[src/rtl/uart_rx.sv]
// uart_rx: oversampled UART receiver with a one-entry valid/ready output register
module uart_rx #(
  parameter int DATA_BITS  = 8,
  parameter int SAMPLE     = 16,
  parameter int PARITY_EN  = 0,
  parameter int PARITY_ODD = 0,
  parameter int STOP_BITS  = 1
) (
  input  logic                 clk,
  input  logic                 reset_n,
  input  logic                 sample_clk,
  input  logic                 rx,
  input  logic                 rx_ready,
  output logic [DATA_BITS-1:0] rx_data,
  output logic                 rx_valid,
  output logic                 busy,
  output logic                 frame_err,
  output logic                 parity_err,
  output logic                 overrun
);
  localparam int TW = $clog2(SAMPLE);
  localparam int BW = $clog2(DATA_BITS + 1);
  localparam logic [TW-1:0] T_MID  = TW'(SAMPLE / 2 - 1);
  localparam logic [TW-1:0] T_END  = TW'(SAMPLE - 1);
  localparam logic [BW-1:0] B_LAST = BW'(DATA_BITS - 1);

  typedef enum logic [2:0] {IDLE, START, DATA, PARITY, STOP} state_t;

  state_t               state_q;
  logic [1:0]           sync_q;
  logic                 sc_q;
  logic                 rx_prev_q;
  logic                 par_err_q;
  logic [TW-1:0]        tick_cnt_q;
  logic [TW-1:0]        tick_cnt_d;
  logic [BW-1:0]        bit_cnt_q;
  logic [DATA_BITS-1:0] shift_q;
  logic                 rx_s;
  logic                 tick;
  logic                 at_mid;
  logic                 at_end;
  logic                 last_stop;
  logic                 deliver_d;
  logic                 par_bad_d;

  // Tick detection, counter wrap and frame-completion decode
  always_comb begin
    rx_s       = sync_q[1];
    tick       = sample_clk ^ sc_q;
    at_mid     = tick_cnt_q == T_MID;
    at_end     = tick_cnt_q == T_END;
    tick_cnt_d = at_end ? '0 : tick_cnt_q + TW'(1);
    last_stop  = (STOP_BITS == 1) || (bit_cnt_q == BW'(1));
    par_bad_d  = (^shift_q ^ rx_s) != 1'(PARITY_ODD);
    deliver_d  = tick && state_q == STOP && at_end && rx_s && last_stop && !par_err_q;
  end

  // Line synchroniser, sample_clk edge history and per-tick line history
  always_ff @(posedge clk or negedge reset_n)
    if (!reset_n) begin
      sync_q    <= 2'b11;
      sc_q      <= 1'b0;
      rx_prev_q <= 1'b1;
    end else begin
      sync_q <= {sync_q[0], rx};
      sc_q   <= sample_clk;
      if (tick) rx_prev_q <= rx_s;
    end

  // Frame FSM with registered status, error pulses and output handshake
  always_ff @(posedge clk or negedge reset_n)
    if (!reset_n) begin
      state_q    <= IDLE;
      tick_cnt_q <= '0;
      bit_cnt_q  <= '0;
      shift_q    <= '0;
      par_err_q  <= 1'b0;
      rx_data    <= '0;
      rx_valid   <= 1'b0;
      busy       <= 1'b0;
      frame_err  <= 1'b0;
      parity_err <= 1'b0;
      overrun    <= 1'b0;
    end else begin
      frame_err  <= 1'b0;
      parity_err <= 1'b0;
      overrun    <= deliver_d && rx_valid && !rx_ready;
      if (deliver_d && (!rx_valid || rx_ready)) begin
        rx_data  <= shift_q;
        rx_valid <= 1'b1;
      end else if (rx_ready) begin
        rx_valid <= 1'b0;
      end
      if (tick) begin
        case (state_q)
          IDLE: if (rx_prev_q && !rx_s) begin
            state_q    <= START;
            tick_cnt_q <= '0;
            busy       <= 1'b1;
          end
          START: begin
            tick_cnt_q <= tick_cnt_d;
            if (at_mid) begin
              tick_cnt_q <= '0;
              bit_cnt_q  <= '0;
              par_err_q  <= 1'b0;
              state_q    <= rx_s ? IDLE : DATA;
              busy       <= !rx_s;
            end
          end
          DATA: begin
            tick_cnt_q <= tick_cnt_d;
            if (at_end) begin
              shift_q   <= {rx_s, shift_q[DATA_BITS-1:1]};
              bit_cnt_q <= bit_cnt_q + BW'(1);
              if (bit_cnt_q == B_LAST) begin
                bit_cnt_q <= '0;
                state_q   <= (PARITY_EN != 0) ? PARITY : STOP;
              end
            end
          end
          PARITY: begin
            tick_cnt_q <= tick_cnt_d;
            if (at_end) begin
              par_err_q <= par_bad_d;
              state_q   <= STOP;
            end
          end
          STOP: begin
            tick_cnt_q <= tick_cnt_d;
            if (at_end) begin
              bit_cnt_q <= bit_cnt_q + BW'(1);
              if (!rx_s || last_stop) begin
                state_q    <= IDLE;
                busy       <= 1'b0;
                bit_cnt_q  <= '0;
                frame_err  <= !rx_s;
                parity_err <= rx_s && par_err_q;
              end
            end
          end
          default: state_q <= IDLE;
        endcase
      end
    end
endmodule

[config.mk]
export PLATFORM = asap7
export DESIGN_NAME = uart_rx
export DESIGN_NICKNAME = d
export VERILOG_FILES = /design/src/rtl/uart_rx.sv
export SDC_FILE = /design/constraint.sdc
export NUM_CORES = 1
export LEC_CHECK = 0
export BUFFER_PORTS_ARGS = -buffer_cell BUFx2_ASAP7_75t_R
export CAP_MARGIN = 10
export CORE_MARGIN = 1.5
export CORE_UTILIZATION = 45
export CORNER = TC
export CTS_BUF_LIST = BUFx16f_ASAP7_75t_R
export DETAILED_ROUTE_END_ITERATION = 7
export GPL_TIMING_DRIVEN = 0
export MAX_ROUTING_LAYER = M5
export SLEW_MARGIN = 20
export SYNTH_ARGS = -nofsm -noshare
export SYNTH_HDL_FRONTEND = slang
export SYNTH_SLANG_ARGS = --single-unit
[constraint.sdc]
# times in ps, capacitances in fF
create_clock -name clk -period 311 [get_ports clk]
set_clock_uncertainty 5 [all_clocks]
set_input_delay 15.55 -clock clk [delete_from_list [all_inputs] [get_ports clk]]
set_output_delay 15.55 -clock clk [all_outputs]
set_load 0.5 [all_outputs]
==> key figures, run 1 <==
Status
  – Status: finished with violations
  – Failing checks: negative hold slack

CTS
  – Later-pin clock latency in the skew report: 40 ps
  – CTS sink cnt: 37
  – H-tree lvl count: 2
  – Reg clk slew, reported paths: 10 ps
  – Clock buffer count from CTS: 5
  – CTS tree: done
  – CTS Buffer Depth: 2
  – Root Driver: BUFx16f

Layout
  – # diodes: 0
  – Fin util: 0.576
  – Storage cell area: 14.0 um^2
  – Synth-to-layout area growth: 24.9%
  – Most frequent cells in the layout: DFFASRHQNx1, TIEHIx1, BUFx2, INVx1, AOI21x1
  – Nets@finish: 269
  – Cell Count, Final, Fillers Out: 323
  – Fin area: 36.0 um^2
  – Fillers: 358
  – Multi-input logic area: 13.1 um^2
  – Share of cells above drive strength 1: 0.340

GRT
  – Total gr overflow: 0
  – Largest net degree at the start of global routing: 38
  – Total Routing Usage GR: 0.0669
  – Number of global-route vias before repair: 1,804
  – First-pass GRT wire length: 829 um

Routing
  – M2 Wirelength: 212 um
  – DR WL M3: 232 um
  – M4 wire len: 29 um
  – Post-DRT Antenna Nets: 0
  – First-iteration detailed-routing DRC count: 13
  – WL final: 484 um
  – Routed wire per std cell: 1.50 um
  – DR vias: 1,855
  – Vias per inst: 5.74
  – Pre-Repair DR Iteration Count: 2
  – DRC viols: 0

STA
  – WHS: -4.55 ps
  – Setup-failing EPs final: 0
  – Final hold vios: 4
  – Final Cycle Share: 0.970
  – Max_slew headroom: 0.454
  – Slew Limit Fails: 0
  – Tmin final: 302 ps
  – Worst-Margin Slew: 175 ps
  – Maximum clock rate: 3310 MHz
  – RSZ-0062 raised after global routing: no

Setup path
  – Crit path cell chain: BUFx6f, OR4x1, OR5x1, OR3x2, AND2x2, AOI21x1
  – Critical path buffer and inverter count: 1
  – Type of the worst setup path: reg -> reg
  – Required @ worst endpoint: 326 ps
  – CP max stage cell: OR5x1
  – CP delay by family, top: simple AND/OR/NAND/NOR gates
  – Critical Path Sink Type: flip-flop
  – Max stage delay on crit path: 60 ps
  – Worst setup SP type: flip-flop
  – Worst path arrival time: 317 ps
  – Crit-path max FO: 8

Yosys
  – Syn. warnings: 1
  – Sequential cell area fraction in the yosys report: 0.486
  – Seq cells post-synth: 37
  – Syn_area_per_cell: 0.149 um^2
  – Mapped Area: 28.8 um^2
  – Yosys top cell area share: 0.486
  – Area leader, netlist: DFFASRHQNx1
  – Unique cell type count in the Yosys netlist: 26
  – Post-Syn Instances: 194
  – Synth area leaders: DFFASRHQNx1, AOI21x1, AND2x2

Pwr
  – Worst VDD drop: 0.00562 V
  – Pwr dens: 15,300 mW/mm^2
  – Pwr Total: 551 uW
  – Pleak: 0.0292 uW

Place
  – Port bufs: 17
  – Placed Cells: 305
  – Global placer's final weighted congestion: 0.521
  – Placed cell area: 33.3 um^2
  – DP HPWL: 340 um

Die
  – Die W: 11.0 um
  – Rows: 29
  – Die height: 11.0 um
  – Initial Util: 0.461
  – Die area: 121 um^2
  – Core Region: 62.6 um^2
  – Ports: 18

Min path
  – Worst Hold Class: in -> async

Job
  – Max_cap viols: 0
-- area by class of cell --
cell class	instances	area share
plain buffers	8	0.0186
clock buffers	5	0.0445
clock inverters	3	0.00567
inverters	24	0.0291
multi-input cells	124	0.364
flip-flops and latches	37	0.389
well taps	58	0.0469
tie cells	37	0.0449
repair buffers	27	0.0571
-- repair_timing --
| item | CTS | global route |
|---|---|---|
| hold buffers | 4 | 0 |
| hold endpoints to repair | 2 | 0 |
| gates resized for setup | 1 | 0 |
| pin swaps | 3 | 3 |
| gates cloned | 0 | 0 |
| endpoints found under the setup margin | 9 | 8 |
| setup buffers | 5 | 1 |
-- report_power, final --
| part | switching [uW] | leakage [uW] | total [uW] | internal (uW) |
|---|---|---|---|---|
| Combinational | 113 | 0.0196 | 219 | 106 |
| Clock | 60.2 | 0.00276 | 174 | 114 |
| Sequential | 13.1 | 0.00682 | 158 | 145 |
| Total | 186 | 0.0292 | 551 | 365 |
-- registers in the layout, summed over array words and instances, names as in the netlist --
register    flops
rx_data         8
shift_q         8
bit_cnt_q       4
tick_cnt_q      4
state_q         3
sync_q          2
busy            1
frame_err       1
overrun         1
par_err_q       1
parity_err      1
rx_prev_q       1
rx_valid        1
sc_q            1
-- metal layers --
metal  up-vias  global-route usage  part of all wire
M7           -                   -                 0
M6           0                   -                 0
M5           0              0.0129             0.021
M4          12              0.0187             0.060
M3          62              0.0992              0.48
M2        1036               0.120              0.44
M1         745                   -                 -
-- worst paths after layout --
check	end	depth (start not counted)	slack (ps)	start
hold reg to reg	sync_q[1]	1	41	sync_q[0]
hold / removal	rx_data[1]	1	-5	reset_n
setup / recovery	rx_data[4]	6	9	tick_cnt_q[0]
max in group asynchronous	sync_q[0]	1	220	reset_n
setup reg to reg	rx_data[4]	6	9	tick_cnt_q[0]
min in group clk	overrun	3	4	rx_ready
-- stage by stage --
step,TNS [ps],setup WS [ps]
4_1_cts,0,3.44
6_report,0,9.33
3_3_place_gp,-49.1,-7.62
5_1_grt,0,0.736
3_5_place_dp,-63.2,-8.48
2_1_floorplan,0,14.3
-- cells by family (layout without fill, tap and decap cells) --
family,count (synthesis),count (layout),synth area share
other cells,1,37,0.00152
xor+xnor,12,12,0.0667
buf+inv,32,67,0.0597
simple gates,64,64,0.202
compound gates,48,48,0.184
flops,37,37,0.486
-- Yosys cell counts --
cell / n
DFFASRHQNx1: 37
INVx1: 24
AOI21x1: 20
AND2x2: 16
AND3x1: 14
OA21x2: 11
NOR2x1: 9
AO21x1: 8
NAND2x1: 8
XNOR2x2: 8
BUFx2: 6
OR5x1: 5
OAI21x1: 4
OR2x2: 4
XOR2x2: 4
OR3x1: 3
OR4x1: 3
OA211x2: 2
AND4x1: 1
AO22x1: 1
AOI211x1: 1
BUFx3: 1
BUFx6f: 1
OAI22x1: 1
OR3x2: 1
TIEHIx1: 1
Power figures use the tool's default switching activity.
==> run 2, diff against run 1 <==
--- a/config.mk
+++ b/config.mk
@@ -8,12 +8,13 @@
 export BUFFER_PORTS_ARGS = -buffer_cell BUFx2_ASAP7_75t_R
 export CAP_MARGIN = 10
 export CORE_MARGIN = 1.5
-export CORE_UTILIZATION = 45
+export CORE_UTILIZATION = 47
 export CORNER = TC
 export CTS_BUF_LIST = BUFx16f_ASAP7_75t_R
 export DETAILED_ROUTE_END_ITERATION = 7
 export GPL_TIMING_DRIVEN = 0
 export MAX_ROUTING_LAYER = M5
+export PLACE_DENSITY = 0.69
 export SLEW_MARGIN = 20
 export SYNTH_ARGS = -nofsm -noshare
 export SYNTH_HDL_FRONTEND = slang
==> run 2 against run 1 <==
Count of clock-buffer cells in the layout unchanged; sequential cell count unchanged; the run still ends with negative hold slack unresolved; largest cell class unchanged; hold slack better by 3.4 ps; highest routed layer unchanged; sequential power about the same.
==> key figures, run 2 (same netlist as run 1, synthesis figures left out) <==
Die
  – Die area: 117 um^2 (was 121 um^2)
  – Rows: 28 (was 29)
  – Initial Util: 0.491 (was 0.461)
  – Die height: 10.8 um (was 11.0 um)
  – Core Region: 58.8 um^2 (was 62.6 um^2)
  – Die W: 10.8 um (was 11.0 um)
  – Ports: 18 (unchanged)

Layout
  – Fin util: 0.603 (was 0.576)
  – Biggest regs: rx_data x8, shift_q x8 (unchanged)
  – Most frequent cells in the layout: DFFASRHQNx1, TIEHIx1, BUFx2, INVx1, AOI21x1 (unchanged)
  – Fin area: 35.5 um^2 (was 36.0 um^2)
  – Nets@finish: 265 (was 269)
  – Share of cells above drive strength 1: 0.324 (was 0.340)
  – # diodes: 0 (unchanged)
  – Synth-to-layout area growth: 23.0% (was 24.9%)

CTS
  – H-tree lvl count: 2 (unchanged)
  – Later-pin clock latency in the skew report: 39 ps (was 40 ps)
  – Clock buffer count from CTS: 5 (unchanged)
  – Root Driver: BUFx16f (unchanged)
  – CTS Buffer Depth: 2 (unchanged)
  – CTS tree: done (unchanged)
  – CTS sink cnt: 37 (unchanged)
  – Reg clk slew, reported paths: 10 ps (about the same)

Pwr
  – Combinational share of power: 0.397 (about the same)
  – Part of the power in the clock network: 0.310 (was 0.316)
  – Worst VDD drop: 0.00406 V (was 0.00562 V)
  – Sw Pwr: 181 uW (was 186 uW)
  – P_int: 358 uW (was 365 uW)
  – Pleak: 0.0284 uW (was 0.0292 uW)
  – Net Sw Frac: 0.336 (was 0.338)
  – Pwr dens: 15,200 mW/mm^2 (was 15,300 mW/mm^2)
  – Register share of total power: 0.293 (was 0.287)

Routing
  – Routed wire per std cell: 1.48 um (was 1.50 um)
  – DRC viols: 0 (unchanged)
  – DR WL M3: 227 um (was 232 um)
  – M2 Wirelength: 199 um (was 212 um)
  – Post-DRT Antenna Nets: 0 (unchanged)
  – Vias per inst: 5.97 (was 5.74)
  – Pre-Repair DR Iteration Count: 2 (unchanged)
  – First-iteration detailed-routing DRC count: 31 (was 13)
  – M4 wire len: 28 um (was 29 um)
  – DR vias: 1,881 (was 1,855)
  – WL final: 466 um (was 484 um)

GRT
  – Total gr overflow: 0 (unchanged)
  – Number of global-route vias before repair: 1,749 (was 1,804)
  – First-pass GRT wire length: 822 um (was 829 um)
  – Total Routing Usage GR: 0.0673 (was 0.0669)
  – Largest net degree at the start of global routing: 38 (unchanged)

Setup path
  – Worst setup SP type: flip-flop (unchanged)
  – Required @ worst endpoint: 325 ps (was 326 ps)
  – Critical Path Sink Type: flip-flop (unchanged)
  – Crit-path max FO: 8 (unchanged)
  – CP max stage cell: DFFASRHQNx1 (was OR5x1)
  – Type of the worst setup path: reg -> reg (unchanged)
  – Critical path buffer and inverter count: 1 (unchanged)
  – CP delay by family, top: simple AND/OR/NAND/NOR gates (unchanged)
  – Max stage delay on crit path: 59 ps (was 60 ps)
  – Worst path arrival time: 316 ps (was 317 ps)
  – Crit path cell chain: BUFx6f, OR4x1, OR5x1, OR3x2, AND2x2, AOI21x1 (unchanged)

Status
  – Failing checks: negative hold slack (unchanged)
  – Status: finished with violations (unchanged)

STA
  – Setup-failing EPs final: 0 (unchanged)
  – Worst-Margin Slew: 169 ps (was 175 ps)
  – Max_slew headroom: 0.472 (was 0.454)
  – Final hold vios: 1 (was 4)
  – Slew Limit Fails: 0 (unchanged)
  – TNS Setup: 0 ps (unchanged)
  – Tmin final: 302 ps (about the same)
  – Maximum clock rate: 3310 MHz (about the same)
  – Final Cycle Share: 0.972 (was 0.970)
  – WHS: -1.11 ps (was -4.55 ps)
  – RSZ-0062 raised after global routing: no (unchanged)

Place
  – Port bufs: 17 (unchanged)
  – Global placer's final weighted congestion: 0.525 (was 0.521)
  – DP HPWL: 324 um (was 340 um)
  – Placed cell area: 33.3 um^2 (about the same)

Job
  – Max_cap viols: 0 (unchanged)

Min path
  – Worst Hold Class: in -> async (unchanged)
[run 2: cell count changes in the layout (fill, tap and decap cells not counted)]
cell / before / now
INVx2: 2 / 1
BUFx3: 7 / 3
INVx4: 1 / 0
[run 2: path summary, 6_finish.rpt]
| path | from | depth (start not counted) | endpoint | slack [ps] |
|---|---|---|---|---|
| max | tick_cnt_q[0] | 6 | rx_data[3] | 9 |
| min | reset_n | 1 | rx_data[1] | -1 |
| max reg2reg | tick_cnt_q[0] | 6 | rx_data[3] | 9 |
| min reg2reg | sync_q[0] | 1 | sync_q[1] | 42 |
| max in group asynchronous | reset_n | 1 | sync_q[0] | 222 |
| min in group clk | rx_ready | 3 | overrun | 5 |
[run 2: cell type report]
type,count,area [um^2]
fill,328,23.3
sequential,37,14.0
multi-input combinational,124,13.1
timing repair buffer,24,1.79
tap,56,1.63
tie,37,1.62
clock buffer,5,1.60
inverter,24,1.05
buffer,7,0.583
clock inverter,1,0.0583
[run 2: metal layers]
metal | vias to the layer above | part of all wire | global-route usage
M5 | 0 | 0.021 | 0.0137
M4 | 14 | 0.060 | 0.0196
M3 | 66 | 0.49 | 0.0979
M6 | 0 | 0 | -
M7 | - | 0 | -
M1 | 735 | - | -
M2 | 1066 | 0.43 | 0.122
[run 2: through the flow]
step,std cells,power (uW),worst slack [ps],hold slack (ps)
floorplan,230,342,14.3,-16.1
global placement,303,364,-7.33,16.0
detailed placement,303,366,-9.72,16.1
CTS,315,539,0.330,4.04
global route,315,558,1.46,4.74
finish,315,539,8.68,-1.11
[run 2: what timing repair did]
action | in CTS | in global routing
setup buffers | 2 | 1
hold endpoints to repair | 2 | 0
cloned | 0 | 0
pin swaps | 2 | 2
hold buffers | 4 | 0
gates resized for setup | 0 | 1
setup endpoints to repair | 8 | 9
[run 2: power groups by stage]
stage	combinational (uW)	clock, uW	sequential, uW
floorplan	181	0	161
global placement	202	0	163
detailed placement	203	0	163
CTS	213	168	158
global route	224	174	159
finish	214	167	158
==> run 3, diff against run 2 <==
--- a/config.mk
+++ b/config.mk
@@ -5,6 +5,7 @@
 export SDC_FILE = /design/constraint.sdc
 export NUM_CORES = 1
 export LEC_CHECK = 0
+export ABC_AREA = 1
 export BUFFER_PORTS_ARGS = -buffer_cell BUFx2_ASAP7_75t_R
 export CAP_MARGIN = 10
 export CORE_MARGIN = 1.5
==> run 3 against run 2 <==
The run still ends with negative hold slack unresolved; non-clock buffer count shrank 4; synthesized area grew 7.7%; core utilization is 0.50 points lower; global-route usage is 0.42 points lower; die area is 5.6% higher; critical path type unchanged; largest power group unchanged.
==> key figures, run 3 <==
Status
  – Status: finished with violations (unchanged)
  – Failing checks: negative hold slack (unchanged)

STA
  – Final WS setup: 14.7 ps (was 8.68 ps)
  – Worst-Margin Slew: 163 ps (was 169 ps)
  – Final Cycle Share: 0.953 (was 0.972)
  – Final hold vios: 1 (unchanged)
  – Slew Limit Fails: 0 (unchanged)
  – RSZ-0062 raised after global routing: no (unchanged)
  – Setup-failing EPs final: 0 (unchanged)
  – Tmin final: 296 ps (was 302 ps)
  – WHS: -1.01 ps (was -1.11 ps)
  – Max_slew headroom: 0.492 (was 0.472)
  – TNS Setup: 0 ps (unchanged)
  – Maximum clock rate: 3380 MHz (was 3310 MHz)

CTS
  – Root Driver: BUFx16f (unchanged)
  – CTS Buffer Depth: 2 (unchanged)
  – CTS tree: done (unchanged)
  – CTS sink cnt: 37 (unchanged)
  – CTS resizes: 0 (unchanged)
  – H-tree lvl count: 2 (unchanged)
  – Later-pin clock latency in the skew report: 40 ps (was 39 ps)
  – Reg clk slew, reported paths: 11 ps (was 10 ps)
  – Clock buffer count from CTS: 5 (unchanged)

Routing
  – First-iteration detailed-routing DRC count: 20 (was 31)
  – Post-DRT Antenna Nets: 0 (unchanged)
  – DRC viols: 0 (unchanged)
  – Routed wire per std cell: 1.32 um (was 1.48 um)
  – WL final: 451 um (was 466 um)
  – DR vias: 1,879 (was 1,881)
  – Vias per inst: 5.51 (was 5.97)
  – Pre-Repair DR Iteration Count: 2 (unchanged)

Place
  – Placed cell area: 35.6 um^2 (was 33.3 um^2)
  – Global placer's final weighted congestion: 0.514 (was 0.525)
  – DP HPWL: 332 um (was 324 um)
  – Port bufs: 17 (unchanged)
  – Pre-CTS WS: 6.59 ps (was -9.72 ps)

Layout
  – Nets@finish: 287 (was 265)
  – Share of cells above drive strength 1: 0.279 (was 0.324)
  – Most frequent cells in the layout: DFFASRHQNx1, TIEHIx1, NAND2x1, INVx1 (was DFFASRHQNx1, TIEHIx1, BUFx2, INVx1, AOI21x1)
  – # diodes: 0 (unchanged)
  – Biggest regs: rx_data x8, shift_q x8 (unchanged)
  – Synth-to-layout area growth: 22.1% (was 23.0%)
  – Fin util: 0.598 (was 0.603)
  – Fin area: 38.0 um^2 (was 35.5 um^2)

Pwr
  – Register share of total power: 0.278 (was 0.293)
  – Sw Pwr: 230 uW (was 181 uW)
  – Pleak: 0.0267 uW (was 0.0284 uW)
  – Combinational share of power: 0.413 (was 0.397)
  – Pwr dens: 15,000 mW/mm^2 (was 15,200 mW/mm^2)
  – Worst VDD drop: 0.00461 V (was 0.00406 V)
  – Part of the power in the clock network: 0.309 (was 0.310)
  – P_int: 339 uW (was 358 uW)
  – Net Sw Frac: 0.404 (was 0.336)
  – Pwr Total: 569 uW (was 539 uW)

Yosys
  – Most numerous cell in the Yosys netlist: DFFASRHQNx1 (unchanged)
  – Unique cell type count in the Yosys netlist: 31 (was 26)
  – Mapped Area: 31.1 um^2 (was 28.8 um^2)
  – Largest family of logic cells by synthesized area: simple AND/OR/NAND/NOR gates (unchanged)
  – Syn. warnings: 1 (unchanged)
  – Async SR Flop Fraction: 1.00 (unchanged)
  – XOR/XNOR Fraction of Synth Area: 0.0516 (was 0.0667)
  – Area leader, netlist: DFFASRHQNx1 (unchanged)
  – Seq cells post-synth: 37 (unchanged)
  – Synth top cells by count: DFFASRHQNx1, NAND2x1, INVx1 (was DFFASRHQNx1, INVx1, AOI21x1)
  – Adder-Cell Fraction of Synth Area: 0 (unchanged)
  – Yosys top cell area share: 0.451 (was 0.486)
  – Post-Syn Instances: 215 (was 194)
  – Syn_area_per_cell: 0.145 um^2 (was 0.149 um^2)
  – Compound-gate portion of the synthesized area: 0.138 (was 0.184)
  – Sequential cell area fraction in the yosys report: 0.451 (was 0.486)
  – Synth Flop Type: DFFASRHQNx1 (unchanged)
  – Synth area leaders: DFFASRHQNx1, NAND2x1, NOR2x1 (was DFFASRHQNx1, AOI21x1, AND2x2)
  – Post-synthesis simple-gate area fraction: 0.290 (was 0.202)

GRT
  – Total Routing Usage GR: 0.0631 (was 0.0673)
  – Grt M2 use: 0.108 (was 0.122)
  – GR peak layer: M2 (unchanged)
  – Largest net degree at the start of global routing: 38 (unchanged)
  – Number of global-route vias before repair: 1,770 (was 1,749)
  – Total gr overflow: 0 (unchanged)
  – First-pass GRT wire length: 779 um (was 822 um)
  – M4 usage: 0.0172 (was 0.0196)
  – GR M3 Demand/Resource: 0.0941 (was 0.0979)

Setup path
  – CP Launch Point: state_q[2] (was tick_cnt_q[0])
  – WP depth: 7 (was 6)
  – Max stage delay on crit path: 76 ps (was 59 ps)
  – CP max stage cell: DFFASRHQNx1 (unchanged)
  – R2R Setup Slk: 15 ps (was 9 ps)
  – Worst r2r dst: shift_q[4] (was rx_data[3])
  – Type of the worst setup path: reg -> reg (unchanged)
  – Critical path buffer and inverter count: 2 (was 1)
  – Worst setup SP type: flip-flop (unchanged)
  – Required @ worst endpoint: 328 ps (was 325 ps)
  – Crit-path max FO: 10 (was 8)
  – Critical Path Sink Type: flip-flop (unchanged)
  – RR Startpoint: state_q[2] (was tick_cnt_q[0])
  – Crit path cell chain: INVx4, NOR2x1, NAND2x2, NOR3x1, BUFx3, NAND2x1, OA21x2 (was BUFx6f, OR4x1, OR5x1, OR3x2, AND2x2, AOI21x1)
  – CP delay by family, top: simple AND/OR/NAND/NOR gates (unchanged)
  – Worst path arrival time: 313 ps (was 316 ps)
  – Worst Reg-to-Reg Cells: 7 (was 6)

Die
  – Die W: 11.1 um (was 10.8 um)
  – Rows: 29 (was 28)
  – Die height: 11.1 um (was 10.8 um)
  – Initial Util: 0.490 (was 0.491)
  – Ports: 18 (unchanged)
  – Core Region: 63.4 um^2 (was 58.8 um^2)
  – Die area: 124 um^2 (was 117 um^2)

Min path
  – Worst Hold Class: in -> async (unchanged)

Job
  – Max_cap viols: 0 (unchanged)
[run 3: cell types whose count changed in the layout (fill, tap and decap cells not counted), moves of 10 or more]
| cell | before | now |
|---|---|---|
| AND3x1 | 14 | 3 |
| AOI21x1 | 20 | 6 |
| AND2x2 | 16 | 3 |
| NOR2x1 | 9 | 21 |
| NAND2x1 | 7 | 34 |
| OAI21x1 | 4 | 14 |
[run 3: repair_timing]
action	CTS	global route
setup endpoints to repair	0	9
hold buffers	4	0
endpoints found under the hold margin	2	0
setup buffers	0	3
[run 3: per-layer routing]
metal / vias up / routed length [um]
M7: - / 0
M6: 0 / 0
M5: 0 / 13
M4: 15 / 31
M3: 71 / 217
M2: 1025 / 188
M1: 768 / -
[run 3: worst reg2reg max path, delay by kind of cell, from the launching register on]
kind,cells,stage delay (ps)
buf+inv,2,66
simple gates,4,109
compound gates,1,24
flops,1,76
[run 3: layout make-up]
type                       instances  area [um^2]
tie                               37         1.62
inverter                          37         1.74
clock buffer                       5         1.60
buffer                             3        0.350
clock inverter                     3        0.219
tap                               58         1.69
multi-input combinational        137         14.9
sequential                        37         14.0
timing repair buffer              24         1.79
fill                             368         25.5
[run 3: power by group through the flow]
stage	combinational, uW	sequential [uW]	clock [uW]
final	235	158	176
after global routing	247	160	184
after CTS	226	162	178
after detailed placement	225	164	0
after global placement	224	164	0
after floorplan	204	161	0
[run 3: worst max-delay path by stage]
stage	end	slack, ps
2_1_floorplan	shift_q[6]	29
3_3_place_gp	shift_q[6]	8
3_5_place_dp	shift_q[6]	7
4_1_cts	shift_q[6]	4
5_1_grt	shift_q[4]	5
6_report	shift_q[4]	15
[run 3: kinds of logic after synthesis]
kind of cell    after synthesis
flops                        37
other cells                   1
xor+xnor                     10
simple gates                 88
compound gates               39
buf+inv                      40
[run 3: per-stage QoR]
stage          cells  hold WS (ps)
3_3_place_gp     326          16.0
3_5_place_dp     326          16.1
6_report         341         -1.01
2_1_floorplan    251         -16.1
4_1_cts          338          2.13
5_1_grt          341          3.42
